==> src/rtl/sop_seq_datapath_pkg.sv <==
// sop_pkg: state encoding and width helpers for the sequential sum-of-products datapath
package sop_pkg;
  typedef enum logic [1:0] {IDLE, ACC, DONE} state_t;
  function automatic int clog2(input int n);
    int r = 0;
    for (int v = n - 1; v > 0; v = v >> 1) r++;
    return r;
  endfunction
  function automatic int acc_w(input int w, input int n);
    return 2 * w + clog2(n + 1);
  endfunction
endpackage

==> src/rtl/sop_seq_datapath_if.sv <==
// sop_seq_datapath_if: operand and result handshake bundle
interface sop_seq_datapath_if import sop_pkg::*; #(parameter int W = 16, parameter int N = 3);
  localparam int ACC_W = acc_w(W, N);
  logic in_valid, in_ready, out_valid, out_ready;
  logic [W-1:0] a, c;
  logic [N*W-1:0] b;
  logic [W:0] sum, diff;
  logic [ACC_W-1:0] mac;
  modport master(output in_valid, a, b, c, out_ready, input in_ready, out_valid, sum, diff, mac);
  modport slave(input in_valid, a, b, c, out_ready, output in_ready, out_valid, sum, diff, mac);
endinterface

==> src/rtl/sop_seq_datapath_mac_step.sv <==
// sop_mac_step: one multiply-accumulate step, acc + a*b_sel at full accumulator width
module sop_mac_step #(parameter int W = 16, parameter int ACC_W = 34) (
  input  logic [ACC_W-1:0] acc,
  input  logic [W-1:0]     a,
  input  logic [W-1:0]     b_sel,
  output logic [ACC_W-1:0] nxt
);
  logic [2*W-1:0] p;
  assign p = {{W{1'b0}}, a} * {{W{1'b0}}, b_sel};
  assign nxt = acc + {{(ACC_W-2*W){1'b0}}, p};
endmodule

==> src/rtl/sop_seq_datapath.sv <==
// sop_seq_datapath: sum, difference and c + a*sum(b) with one product per cycle
module sop_seq_datapath import sop_pkg::*; #(parameter int W = 16, parameter int N = 3) (
  input logic clk,
  input logic rst_n,
  sop_seq_datapath_if.slave bus
);
  localparam int ACC_W = acc_w(W, N);
  localparam int IW = clog2(N);
  state_t state, nstate;
  logic [IW-1:0] idx;
  logic [W-1:0] ra, b_sel;
  logic [N*W-1:0] rb;
  logic [ACC_W-1:0] acc, acc_nxt;
  logic [W:0] sum_r, diff_r;
  logic last;
  assign last = idx == IW'(N - 1);
  always_comb
    nstate = (state == IDLE && bus.in_valid) ? ACC :
             (state == ACC && last) ? DONE :
             (state == DONE && bus.out_ready) ? IDLE : state;
  assign bus.in_ready = state == IDLE;
  assign bus.out_valid = state == DONE;
  assign bus.sum = sum_r;
  assign bus.diff = diff_r;
  assign bus.mac = acc;
  assign b_sel = rb[32'(idx) * W +: W];
  sop_mac_step #(.W(W), .ACC_W(ACC_W)) u_step (.acc(acc), .a(ra), .b_sel(b_sel), .nxt(acc_nxt));
  always_ff @(posedge clk or negedge rst_n)
    if (!rst_n) begin
      state <= IDLE;
      idx <= '0;
      ra <= '0;
      rb <= '0;
      acc <= '0;
      sum_r <= '0;
      diff_r <= '0;
    end else begin
      state <= nstate;
      if (bus.in_valid && bus.in_ready) begin
        ra <= bus.a;
        rb <= bus.b;
        acc <= {{(ACC_W-W){1'b0}}, bus.c};
        idx <= '0;
        sum_r <= {1'b0, bus.a} + {1'b0, bus.b[W-1:0]};
        diff_r <= {1'b0, bus.b[2*W-1:W]} - {1'b0, bus.b[W-1:0]} - {1'b0, bus.a};
      end else if (state == ACC) begin
        acc <= acc_nxt;
        idx <= idx + 1'b1;
      end
    end
endmodule

==> src/flat_wrapper.sv <==
// flat-port wrapper written by rule: the top's interface ports become plain ports
module sop_seq_datapath_flat import sop_pkg::*;
#(parameter int W = 16, parameter int N = 3)
  (clk, rst_n, bus_in_valid, bus_a, bus_b, bus_c, bus_out_ready, bus_in_ready, bus_out_valid, bus_sum, bus_diff, bus_mac);
  sop_seq_datapath_if #(.W(W), .N(N)) bus_i ();
  input logic clk;
  input logic rst_n;
  input wire logic [$bits(bus_i.in_valid)-1:0] bus_in_valid;
  input wire logic [$bits(bus_i.a)-1:0] bus_a;
  input wire logic [$bits(bus_i.b)-1:0] bus_b;
  input wire logic [$bits(bus_i.c)-1:0] bus_c;
  input wire logic [$bits(bus_i.out_ready)-1:0] bus_out_ready;
  output wire logic [$bits(bus_i.in_ready)-1:0] bus_in_ready;
  output wire logic [$bits(bus_i.out_valid)-1:0] bus_out_valid;
  output wire logic [$bits(bus_i.sum)-1:0] bus_sum;
  output wire logic [$bits(bus_i.diff)-1:0] bus_diff;
  output wire logic [$bits(bus_i.mac)-1:0] bus_mac;
  assign bus_i.in_valid = bus_in_valid;
  assign bus_i.a = bus_a;
  assign bus_i.b = bus_b;
  assign bus_i.c = bus_c;
  assign bus_i.out_ready = bus_out_ready;
  assign bus_in_ready = bus_i.in_ready;
  assign bus_out_valid = bus_i.out_valid;
  assign bus_sum = bus_i.sum;
  assign bus_diff = bus_i.diff;
  assign bus_mac = bus_i.mac;
  sop_seq_datapath #(.W(W), .N(N)) u_core (.clk(clk), .rst_n(rst_n), .bus(bus_i));
endmodule
==> config.mk <==
export PLATFORM = ihp-sg13g2
export DESIGN_NAME = sop_seq_datapath_flat
export DESIGN_NICKNAME = d
export VERILOG_FILES = /design/src/rtl/sop_seq_datapath_pkg.sv /design/src/rtl/sop_seq_datapath_if.sv /design/src/rtl/sop_seq_datapath_mac_step.sv /design/src/rtl/sop_seq_datapath.sv /design/src/flat_wrapper.sv
export SDC_FILE = /design/constraint.sdc
export NUM_CORES = 1
export LEC_CHECK = 0
export BUFFER_PORTS_ARGS = -buffer_cell sg13g2_buf_2
export CAP_MARGIN = 20
export CELL_PAD_IN_SITES_DETAIL_PLACEMENT = 1
export CELL_PAD_IN_SITES_GLOBAL_PLACEMENT = 1
export CORE_ASPECT_RATIO = 0.9
export CORE_MARGIN = 30
export CORE_UTILIZATION = 40
export DETAILED_ROUTE_END_ITERATION = 12
export HOLD_SLACK_MARGIN = 0.02
export PLACE_DENSITY = 0.71
export SLEW_MARGIN = 20
export SYNTH_ARGS = -nofsm -noshare
export SYNTH_HDL_FRONTEND = slang
export SYNTH_SLANG_ARGS = --single-unit
==> constraint.sdc <==
create_clock -name clk -period 4.25 [get_ports clk]
set_input_delay 0.2125 -clock clk [delete_from_list [all_inputs] [get_ports clk]]
set_output_delay 0.2125 -clock clk [all_outputs]
set_load 0.01 [all_outputs]
==> results of run 1 <==
[kinds of logic after synthesis]
kind of cell | after synthesis | synth area share [%]
AND/OR/NAND/NOR | 1298 | 28.15
AO/OA/AOI/OAI | 857 | 22.11
XOR/XNOR | 502 | 18.26
buffers and inverters | 468 | 10.91
flip-flops | 136 | 16.69
multiplexers | 85 | 3.877
[synth_stat cells, types with 4 or more instances]
| library cell | n |
|---|---|
| nor2_1 | 184 |
| nand2b_1 | 89 |
| or3_1 | 42 |
| a21oi_1 | 199 |
| nor3_1 | 32 |
| buf_2 | 85 |
| mux2_1 | 82 |
| nand3b_1 | 8 |
| nor3_2 | 5 |
| and3_1 | 30 |
| a21o_1 | 89 |
| a22oi_1 | 101 |
| and2_1 | 96 |
| xor2_1 | 132 |
| or4_1 | 5 |
| nor4_1 | 8 |
| buf_16 | 4 |
| nand3_1 | 90 |
| buf_1 | 221 |
| o21ai_1 | 367 |
| dfrbpq_1 | 136 |
| nor2b_1 | 66 |
| and4_1 | 10 |
| nand2_2 | 8 |
| buf_8 | 34 |
| xnor2_1 | 370 |
| nand4_1 | 64 |
| buf_4 | 35 |
| a21oi_2 | 12 |
| or2_1 | 56 |
| nor2b_2 | 9 |
| nor4_2 | 5 |
| a221oi_1 | 89 |
| nand2_1 | 484 |
| inv_1 | 86 |
[state kept, by name (all words and copies together) (netlist names)]
name	count
u_core.bus.sum	17
u_core.state	2
u_core.ra	16
u_core.bus.diff	17
u_core.rb	48
u_core.bus.mac	34
u_core.idx	2
[worst max-delay path by stage]
| stage | from | end | slack, ns | cells after the start |
|---|---|---|---|---|
| 2_1_floorplan | u_core.idx[0] | u_core.bus.mac[33] | 0.01 | 35 |
| 3_5_place_dp | u_core.idx[0] | u_core.bus.mac[28] | -0.83 | 31 |
| 3_3_place_gp | u_core.idx[0] | u_core.bus.mac[28] | -0.51 | 32 |
| 4_1_cts | u_core.idx[0] | u_core.bus.mac[28] | -0.40 | 35 |
| 6_report | u_core.idx[0] | u_core.bus.mac[33] | -0.90 | 36 |
| 5_1_grt | u_core.idx[0] | u_core.bus.mac[28] | -1.30 | 40 |
[final cells by class]
| class | count | area [sq um] |
|---|---|---|
| clock buffers | 49 | 2223 |
| clock inverters | 8 | 43.55 |
| fillers | 7755 | 49050 |
| flip-flops and latches | 136 | 6668 |
| repair buffers | 1432 | 11780 |
| inverters | 89 | 489.9 |
| multi-input cells | 2742 | 29080 |
[stage by stage]
| step | hold WS [ns] | std cells | worst slack (ns) |
|---|---|---|---|
| global placement | 0.2743 | 4182 | -0.5121 |
| finish | 0.05760 | 4456 | -0.8970 |
| global route | 0.02291 | 4456 | -1.295 |
| CTS | 0.02325 | 4422 | -0.4002 |
| detailed placement | 0.2788 | 4182 | -0.8326 |
| floorplan | 0.2623 | 3346 | 0.01396 |
[routing by layer]
| layer | wire length, um | track usage [%] | part of all wire [%] | up-vias |
|---|---|---|---|---|
| Metal4 | 12160 | 1.360 | 9.1 | 29 |
| Metal3 | 51800 | 16.83 | 39 | 1435 |
| Metal5 | 231 | 0 | 0.17 | - |
| Metal2 | 69180 | 31.10 | 52 | 13153 |
| Metal1 | - | - | - | 13636 |
[timing repair]
| action | 4_1_cts | 5_1_grt |
|---|---|---|
| pin swaps | 129 | 58 |
| endpoints found under the hold margin | 22 | 12 |
| gates resized for setup | 69 | 35 |
| setup buffers | 167 | 46 |
| endpoints found under the setup margin | 17 | 22 |
| hold buffers | 22 | 12 |
[worst max-delay path: cells and delay by family (launching register included)]
family | cells | cell delay (ns)
xor+xnor | 1 | 0.17
simple gates | 12 | 1.75
mux | 2 | 0.38
compound gates | 12 | 1.48
buf+inv | 9 | 0.99
flops | 1 | 0.24
==> impl_results.md, run 1 <==
* Outcome: finished with violations
* Failing checks: fanout limit, setup timing
* Layout Nets at around 4500
* Drt first pass iters at 5
* Worst reg2reg startpoint: u_core.idx[0]
* DIE WIDTH at 393.0 um
* Share of layout cells above drive strength 1 at 11.40%
* Seq/Total Area, Yosys at around 17%
* Mapped Area at about 40000 sq um
* Design area at slightly above 50000 sq um
* Die Y at between 300 and 400 um
* Hold depth at 2
* Most common cell after layout, fill and taps aside: buf_1
* First-pass GRT wire length at 199.5 mm
* Max FO, Critical Path at 7
* Vias in the first global route at 27792
* Worst slew pin tran at between 0.7 and 0.8 ns
* Max Clk Rate at between 150 and 200 MHz
* Area contributors post-synth: dfrbpq_1, xnor2_1, nand2_1, o21ai_1, xor2_1
* N_taps at 0
* Min-delay src: bus_out_ready
* Final setup fails at 17
* TNS Setup at -9.870 ns
* Synth area leader: dfrbpq_1
* Synth top area share at around 17%
* Routed len/inst at 29.93 um
* Routed Antenna Nets at 0
* Total Wirelength at around 130 mm
* Reg-to-reg setup timing slack at -0.90 ns
* Clk sink count at roughly 140
* Clock slew at reported path FFs at 0.02 ns
* GPL Wtd Cong at ~0.54
* Commonest cells after routing, fill and taps aside: buf_1, nand2_1, xnor2_1, o21ai_1, buf_2
* GRT Total Usage at a little under an eighth
* Residual DRC at 0
* Slew Viols, Final at 0
* WHS Endpoint: u_core.state[1]
* Ant. Diodes at 0
* Relative slew slack at between 70% and 80%
* FF-to-FF End: u_core.bus.mac[33]
* Post-layout min period at between 5 and 6 ns
* Routed vias/inst at 6.340
* Yosys warning count at 1
* Max Cap Viol at 0
* Startpoint types: register
* Critical Path AT at between 5 and 6 ns
* CP Class: register to register
* Port Buffer Count at ~150
* DP HPWL at around 100 mm
* CTS Buffer Depth at 3
* CTS tree: done
* Initial antenna violation count at 0
* Total grt overflow at 0
* Clock latency on the worst-skew pair at approximately 0.32 ns
* Max-fanout violation count at 1
* Synthesized area per cell at about 12 sq um
* Fin util at ~50%
* Total core area at 99330 sq um
* Die area at between 100000 and 150000 sq um
* Main synth FF type: dfrbpq_1
* R2r worst-path depth at 36
* 1st-iter DRT viols at 2118
* Slowest CP cell: nor4_2
* Clock Tree Root: buf_16
* Initial Utilization at 40.19%
* Tcrit/Tclk final at 121.1%
* Largest net degree at the start of global routing at 17
* Synth-to-layout area growth at 25.97%
* Hold Crit Class: primary input to register
* I/O pin count at 154
* Required @ worst endpoint at ~4.4 ns
* Syn_nets at between 3000 and 4000
* Vias after detailed routing at ~28000
* Total CTS buffers at 49
* RSZ-0062 raised after global routing: true
* Synth unique cells at 40
* Final Hold Viols at 0
* H-tree depth at 5
* Final Worst Setup Slack at -0.8970 ns
* Clock Skew at 0.03139 ns
* Syn Inst Count at 3346
* Seq cells post-synth at approximately 140
* Row count at between 70 and 80
* CP max stage delay at about 0.25 ns
* CP dominant cell by count: o21ai_1
* Cell Area, Placed at approximately 46000 sq um
* CP endpoint kind: register
Power of run 1 is not shown: default switching activity piles up to over one toggle a cycle in this logic, so the estimate is an artifact.
==> run 2, diff against run 1 <==
--- a/config.mk
+++ b/config.mk
@@ -15,6 +15,7 @@
 export DETAILED_ROUTE_END_ITERATION = 12
 export HOLD_SLACK_MARGIN = 0.02
 export PLACE_DENSITY = 0.71
+export REMOVE_ABC_BUFFERS = 1
 export SLEW_MARGIN = 20
 export SYNTH_ARGS = -nofsm -noshare
 export SYNTH_HDL_FRONTEND = slang
==> impl_results.md, run 2 (synthesis gave the netlist of run 1 again) <==
* Outcome: finished with violations (unchanged)
* Failing checks: fanout limit, setup timing (unchanged)
* Metal3 usage at 16.10% (was 16.83%)
* Final Worst Setup Slack at -0.8193 ns (was -0.8970 ns)
* Initial antenna violation count at 0 (unchanged)
* End point of the critical path: u_core.bus.mac[32] (was u_core.bus.mac[33])
* Total Wirelength at 130.3 mm (was 133.4 mm)
* Metal2 Usage GRT at 30.31% (was 31.10%)
* Total CTS buffers at 49 (unchanged)
* Worst reg2reg startpoint: u_core.idx[0] (unchanged)
* Ant. Diodes at 0 (unchanged)
* Vias after detailed routing at 28230 (was 28253)
* Commonest cells after routing, fill and taps aside: buf_1, nand2_1, xnor2_1, o21ai_1, buf_2 (unchanged)
* RSZ-0062 raised after global routing: true (unchanged)
* Worst slew pin tran at 0.6638 ns (was 0.7065 ns)
* Largest register by flop count: u_core.rb (unchanged)
* FF-to-FF End: u_core.bus.mac[32] (was u_core.bus.mac[33])
* Pre-CTS setup slack at -1.101 ns (was -0.8326 ns)
* Routed vias/inst at 6.237 (was 6.340)
* Port Buffer Count at 153 (unchanged)
* N_taps at 0 (unchanged)
* I/O pin count at 154 (unchanged)
* CTS Buffer Depth at 3 (unchanged)
* 1st-iter DRT viols at 1970 (was 2118)
* Share of layout cells above drive strength 1 at 11.14% (was 11.40%)
* Clock latency on the worst-skew pair at 0.32 ns (about the same)
* GPL Wtd Cong at 0.5446 (was 0.5432)
* GRT Total Usage at 11.46% (was 11.91%)
* Max FO, Critical Path at 7 (unchanged)
* Die area at 141400 sq um (unchanged)
* Reg-to-reg setup timing slack at -0.82 ns (was -0.90 ns)
* H-tree depth at 5 (unchanged)
* Largest net degree at the start of global routing at 17 (unchanged)
* Required @ worst endpoint at 4.43 ns (was 4.42 ns)
* Total core area at 99330 sq um (unchanged)
* Clk sink count at 136 (unchanged)
* CP dominant cell by count: buf_1 (was o21ai_1)
* Initial Utilization at 40.19% (unchanged)
* CP endpoint kind: register (unchanged)
* CTS tree: done (unchanged)
* Clock Skew at 0.02642 ns (was 0.03139 ns)
* First-pass GRT wire length at 194.1 mm (was 199.5 mm)
* Final Hold Viols at 0 (unchanged)
* GRT busiest layer: Metal2 (unchanged)
* Total grt overflow at 0 (unchanged)
* Startpoint types: register (unchanged)
* CP Class: register to register (unchanged)
* Residual DRC at 0 (unchanged)
* Max reg flops at 48 (unchanged)
* Max Clk Rate at 197.3 MHz (was 194.3 MHz)
* Hold Crit Class: primary input to register (unchanged)
* Post-layout min period at 5.069 ns (was 5.147 ns)
* Metal4 Use GR at 1.018% (was 1.360%)
* Clock slew at reported path FFs at 0.02 ns (about the same)
* CP max stage delay at 0.22 ns (was 0.25 ns)
* Row count at 79 (unchanged)
* Slowest CP cell: dfrbpq_2 (was nor4_2)
* Max Cap Viol at 0 (unchanged)
* Routed Antenna Nets at 0 (unchanged)
* Clock Tree Root: buf_16 (unchanged)
* DP HPWL at 100.7 mm (was 103.0 mm)
* Max-fanout violation count at 1 (unchanged)
* Drt first pass iters at 5 (unchanged)
* DIE WIDTH at 393.0 um (unchanged)
* Relative slew slack at 73.53% (was 71.82%)
* Critical Path AT at 5.24 ns (was 5.32 ns)
* R2r worst-path depth at 44 (was 36)
* Most common cell after layout, fill and taps aside: buf_1 (unchanged)
* Vias in the first global route at 27598 (was 27792)
* Synth-to-layout area growth at 27.14% (was 25.97%)
* Slew Viols, Final at 0 (unchanged)
* Setup crit start: u_core.idx[0] (unchanged)
* Tcrit/Tclk final at 119.3% (was 121.1%)
* Layout Nets at 4604 (was 4534)
* Die Y at 359.7 um (unchanged)
* Final setup fails at 16 (was 17)
* Routed len/inst at 28.79 um (was 29.93 um)
==> run 2: cell types whose count changed in the layout (fill, tap and decap cells not counted), sizes merged <==
cell / previous run / this run
buf: 1447 / 1524
dlygate4sd3: 34 / 27
==> run 2: repair_timing <==
| action | CTS | global route |
|---|---|---|
| gates resized for setup | 65 | 61 |
| pin swaps | 88 | 116 |
| hold endpoints to repair | 9 | 18 |
| hold buffers | 9 | 18 |
| setup buffers | 127 | 65 |
| endpoints found under the setup margin | 17 | 22 |
==> run 2: per-stage QoR <==
| stage | utilization [%] | area [sq um] | std cells | TNS, ns | hold slack [ns] |
|---|---|---|---|---|---|
| 2_1_floorplan | - | 36050 | 2967 | -7.522 | 0.2623 |
| 6_report | 51.09 | 50750 | 4526 | -7.144 | 0.1101 |
| 3_3_place_gp | 46.59 | 46270 | 4279 | -7.312 | 0.2730 |
| 4_1_cts | 50.23 | 49900 | 4471 | -5.056 | 0.02009 |
| 5_1_grt | 51.09 | 50750 | 4526 | -14.97 | 0.04006 |
| 3_5_place_dp | 46.59 | 46270 | 4279 | -10.77 | 0.2769 |
==> run 2: per-layer routing <==
metal   wire length, um  part of all wire, %  vias to the layer above
Metal3            50340                   39                     1317
Metal2            69760                   54                    13121
Metal4             9949                  7.6                       16
Metal1                -                    -                    13776
Metal5              234                 0.18                        -
==> run 2: critical path: cells and delay by family (launching register included) <==
family,cells,cell delay [ns]
XOR/XNOR,2,0.31
buffers and inverters,18,1.75
AO/OA/AOI/OAI,12,1.20
multiplexers,2,0.34
AND/OR/NAND/NOR,10,1.12
flip-flops,1,0.22
==> run 2: how the worst min path moves through the flow <==
stage	start	endpoint	slack [ns]	cells past startpoint
after floorplan	u_core.rb[12]	u_core.rb[12]	0.26	2
after global placement	u_core.bus.diff[12]	u_core.bus.diff[12]	0.27	2
after detailed placement	u_core.bus.diff[9]	u_core.bus.diff[9]	0.28	2
after CTS	bus_c[4]	u_core.bus.mac[4]	0.02	3
after global routing	bus_a[5]	u_core.ra[5]	0.04	3
final	bus_b[47]	u_core.rb[47]	0.11	2
==> run 2: cell type report <==
cell class / count / area, sq um
fillers: 7831 / 48580
multi-input cells: 2742 / 29110
repair buffers: 1502 / 12220
flip-flops and latches: 136 / 6666
clock buffers: 49 / 2223
inverters: 89 / 489.9
clock inverters: 8 / 43.55
Power of run 2 is left out for the same reason.
==> run 3, diff against run 2 <==
--- a/config.mk
+++ b/config.mk
@@ -7,14 +7,12 @@
 export LEC_CHECK = 0
 export BUFFER_PORTS_ARGS = -buffer_cell sg13g2_buf_2
 export CAP_MARGIN = 20
-export CELL_PAD_IN_SITES_DETAIL_PLACEMENT = 1
-export CELL_PAD_IN_SITES_GLOBAL_PLACEMENT = 1
 export CORE_ASPECT_RATIO = 0.9
 export CORE_MARGIN = 30
 export CORE_UTILIZATION = 40
 export DETAILED_ROUTE_END_ITERATION = 12
 export HOLD_SLACK_MARGIN = 0.02
-export PLACE_DENSITY = 0.71
+export PLACE_DENSITY = 0.56
 export REMOVE_ABC_BUFFERS = 1
 export SLEW_MARGIN = 20
 export SYNTH_ARGS = -nofsm -noshare
==> impl_results.md, run 3 (synthesis gave the netlist of run 1 again) <==
* Outcome: finished with violations (unchanged)
* Vias in the first global route at 25473 (was 27598)
* CTS Buffer Depth at 3 (unchanged)
* Metal3 wire len at 46.05 mm (was 50.34 mm)
* Final Hold Viols at 0 (unchanged)
* Ant. Diodes at 0 (unchanged)
* Total CTS buffers at 49 (unchanged)
* Initial Utilization at 40.19% (unchanged)
* Layout Nets at 4541 (was 4604)
* Synth-to-layout area growth at 25.36% (was 27.14%)
* Routed Antenna Nets at 0 (unchanged)
* Critical Path AT at 5.04 ns (was 5.24 ns)
* Total core area at 99330 sq um (unchanged)
* FF-to-FF End: u_core.bus.mac[28] (was u_core.bus.mac[32])
* Total Wirelength at 110.9 mm (was 130.3 mm)
* Required @ worst endpoint at 4.41 ns (was 4.43 ns)
* Min-delay src: bus_a[8] (was bus_b[47])
* Clk sink count at 136 (unchanged)
* DIE WIDTH at 393.0 um (unchanged)
* Die Y at 359.7 um (unchanged)
* Cell Area, Placed at 46090 sq um (was 46270 sq um)
* Routed len/inst at 24.86 um (was 28.79 um)
* First-pass GRT wire length at 169.4 mm (was 194.1 mm)
* GPL Wtd Cong at 0.5505 (was 0.5446)
* Clock latency on the worst-skew pair at 0.31 ns (was 0.32 ns)
* Port Buffer Count at 153 (unchanged)
* Die area at 141400 sq um (unchanged)
* GRT Total Usage at 10.00% (was 11.46%)
* Drt first pass iters at 5 (unchanged)
* Startpoint types: register (unchanged)
* Routed vias/inst at 6.004 (was 6.237)
* Worst slew pin tran at 0.5939 ns (was 0.6638 ns)
* Delay-heaviest family, CP: compound AO/OA/AOI/OAI gates (was buffers and inverters)
* Largest register by flop count: u_core.rb (unchanged)
* Max reg flops at 48 (unchanged)
* Hold depth at 3 (was 2)
* RSZ-0062 raised after global routing: true (unchanged)
* Post-layout min period at 4.870 ns (was 5.069 ns)
* Most common cell after layout, fill and taps aside: buf_1 (unchanged)
* TNS Setup at -4.726 ns (was -7.144 ns)
* Relative slew slack at 76.31% (was 73.53%)
* I/O pin count at 154 (unchanged)
* Max-fanout violation count at 1 (unchanged)
* Hold Crit Class: primary input to register (unchanged)
* Metal3 usage at 15.20% (was 16.10%)
* Clock Tree Root: buf_16 (unchanged)
* WHS Endpoint: u_core.ra[8] (was u_core.rb[47])
* Vias after detailed routing at 26795 (was 28230)
* CP endpoint kind: register (unchanged)
* Metal4 Use GR at 0.7429% (was 1.018%)
* CP Class: register to register (unchanged)
* Clock slew at reported path FFs at 0.02 ns (about the same)
* CP max stage delay at 0.21 ns (was 0.22 ns)
* Row count at 79 (unchanged)
* Metal4 wire len at 8.254 mm (was 9.949 mm)
* Failing checks: fanout limit, setup timing (unchanged)
* Reg-to-reg setup timing slack at -0.62 ns (was -0.82 ns)
* Slowest CP cell: nor4_2 (was dfrbpq_2)
* Residual DRC at 0 (unchanged)
* Tcrit/Tclk final at 114.6% (was 119.3%)
* Worst reg2reg startpoint: u_core.idx[0] (unchanged)
* DP HPWL at 91.52 mm (was 100.7 mm)
* Clock Skew at 0.02079 ns (was 0.02642 ns)
* Initial antenna violation count at 1 (was 0)
* Commonest cells after routing, fill and taps aside: buf_1, nand2_1, xnor2_1, o21ai_1, buf_2 (unchanged)
* GRT busiest layer: Metal2 (unchanged)
* CP dominant cell by count: o21ai_1 (was buf_1)
* Metal2 Routed Length at 56.24 mm (was 69.76 mm)
* Metal2 Usage GRT at 25.04% (was 30.31%)
* Final Worst Setup Slack at -0.6204 ns (was -0.8193 ns)
* CTS tree: done (unchanged)
* Slew Viols, Final at 0 (unchanged)
* Max Cap Viol at 0 (unchanged)
* Max Clk Rate at 205.3 MHz (was 197.3 MHz)
* N_taps at 0 (unchanged)
* Final setup fails at 18 (was 16)
* Buffers & Inverters on Critical Path at 15 (was 18)
* H-tree depth at 5 (unchanged)
* Max FO, Critical Path at 7 (unchanged)
* Total grt overflow at 0 (unchanged)
* R2r worst-path depth at 41 (was 44)
* Share of layout cells above drive strength 1 at 10.67% (was 11.14%)
* Design area at 50040 sq um (was 50750 sq um)
* Largest net degree at the start of global routing at 17 (unchanged)
* 1st-iter DRT viols at 1621 (was 1970)
==> run 3: metrics by stage <==
step                cells  utilization [%]  hold WS [ns]  worst slack [ns]
floorplan            2967                -        0.2623           -0.8132
global placement     4240            46.40        0.2729           -0.7701
detailed placement   4240            46.40        0.2775           -0.8856
CTS                  4400            49.61       0.02509           -0.4120
global route         4463            50.38       0.02251            -1.022
finish               4463            50.38        0.1096           -0.6204
==> run 3: what timing repair did <==
action / CTS / global route
setup endpoints to repair: 17 / 20
hold endpoints to repair: 1 / 9
hold buffers: 1 / 9
gates resized for setup: 38 / 55
pin swaps: 78 / 89
setup buffers: 105 / 75
==> run 3: layout make-up <==
type	instances	area (sq um)
fill	6136	49290
inverter	89	489.9
sequential	136	6664
clock inverter	8	43.55
clock buffer	49	2223
timing repair buffer	1439	11580
multi-input combinational	2742	29040
==> run 3: worst max path at each step <==
stage	from	end	slack (ns)	cells past startpoint
floorplan	u_core.idx[0]	u_core.bus.mac[33]	-0.81	27
global placement	u_core.idx[0]	u_core.bus.mac[30]	-0.77	34
detailed placement	u_core.idx[0]	u_core.bus.mac[28]	-0.89	35
CTS	u_core.idx[0]	u_core.bus.mac[13]	-0.41	52
global route	u_core.idx[0]	u_core.bus.mac[28]	-1.02	46
finish	u_core.idx[0]	u_core.bus.mac[28]	-0.62	41
==> run 3: worst reg2reg max path: cells and delay by family, from the launching register on <==
| family | cells | stage delay, ns |
|---|---|---|
| AND/OR/NAND/NOR | 6 | 0.77 |
| AO/OA/AOI/OAI | 16 | 1.69 |
| buffers and inverters | 15 | 1.52 |
| flip-flops | 1 | 0.20 |
| multiplexers | 3 | 0.45 |
| XOR/XNOR | 1 | 0.12 |
==> run 3: per-layer routing <==
metal   vias up  part of all wire (%)
Metal1    13653                     -
Metal3     1164                    42
Metal4       33                   7.4
Metal5        -                  0.35
Metal2    11945                    51
Power of run 3 is left out for the same reason.
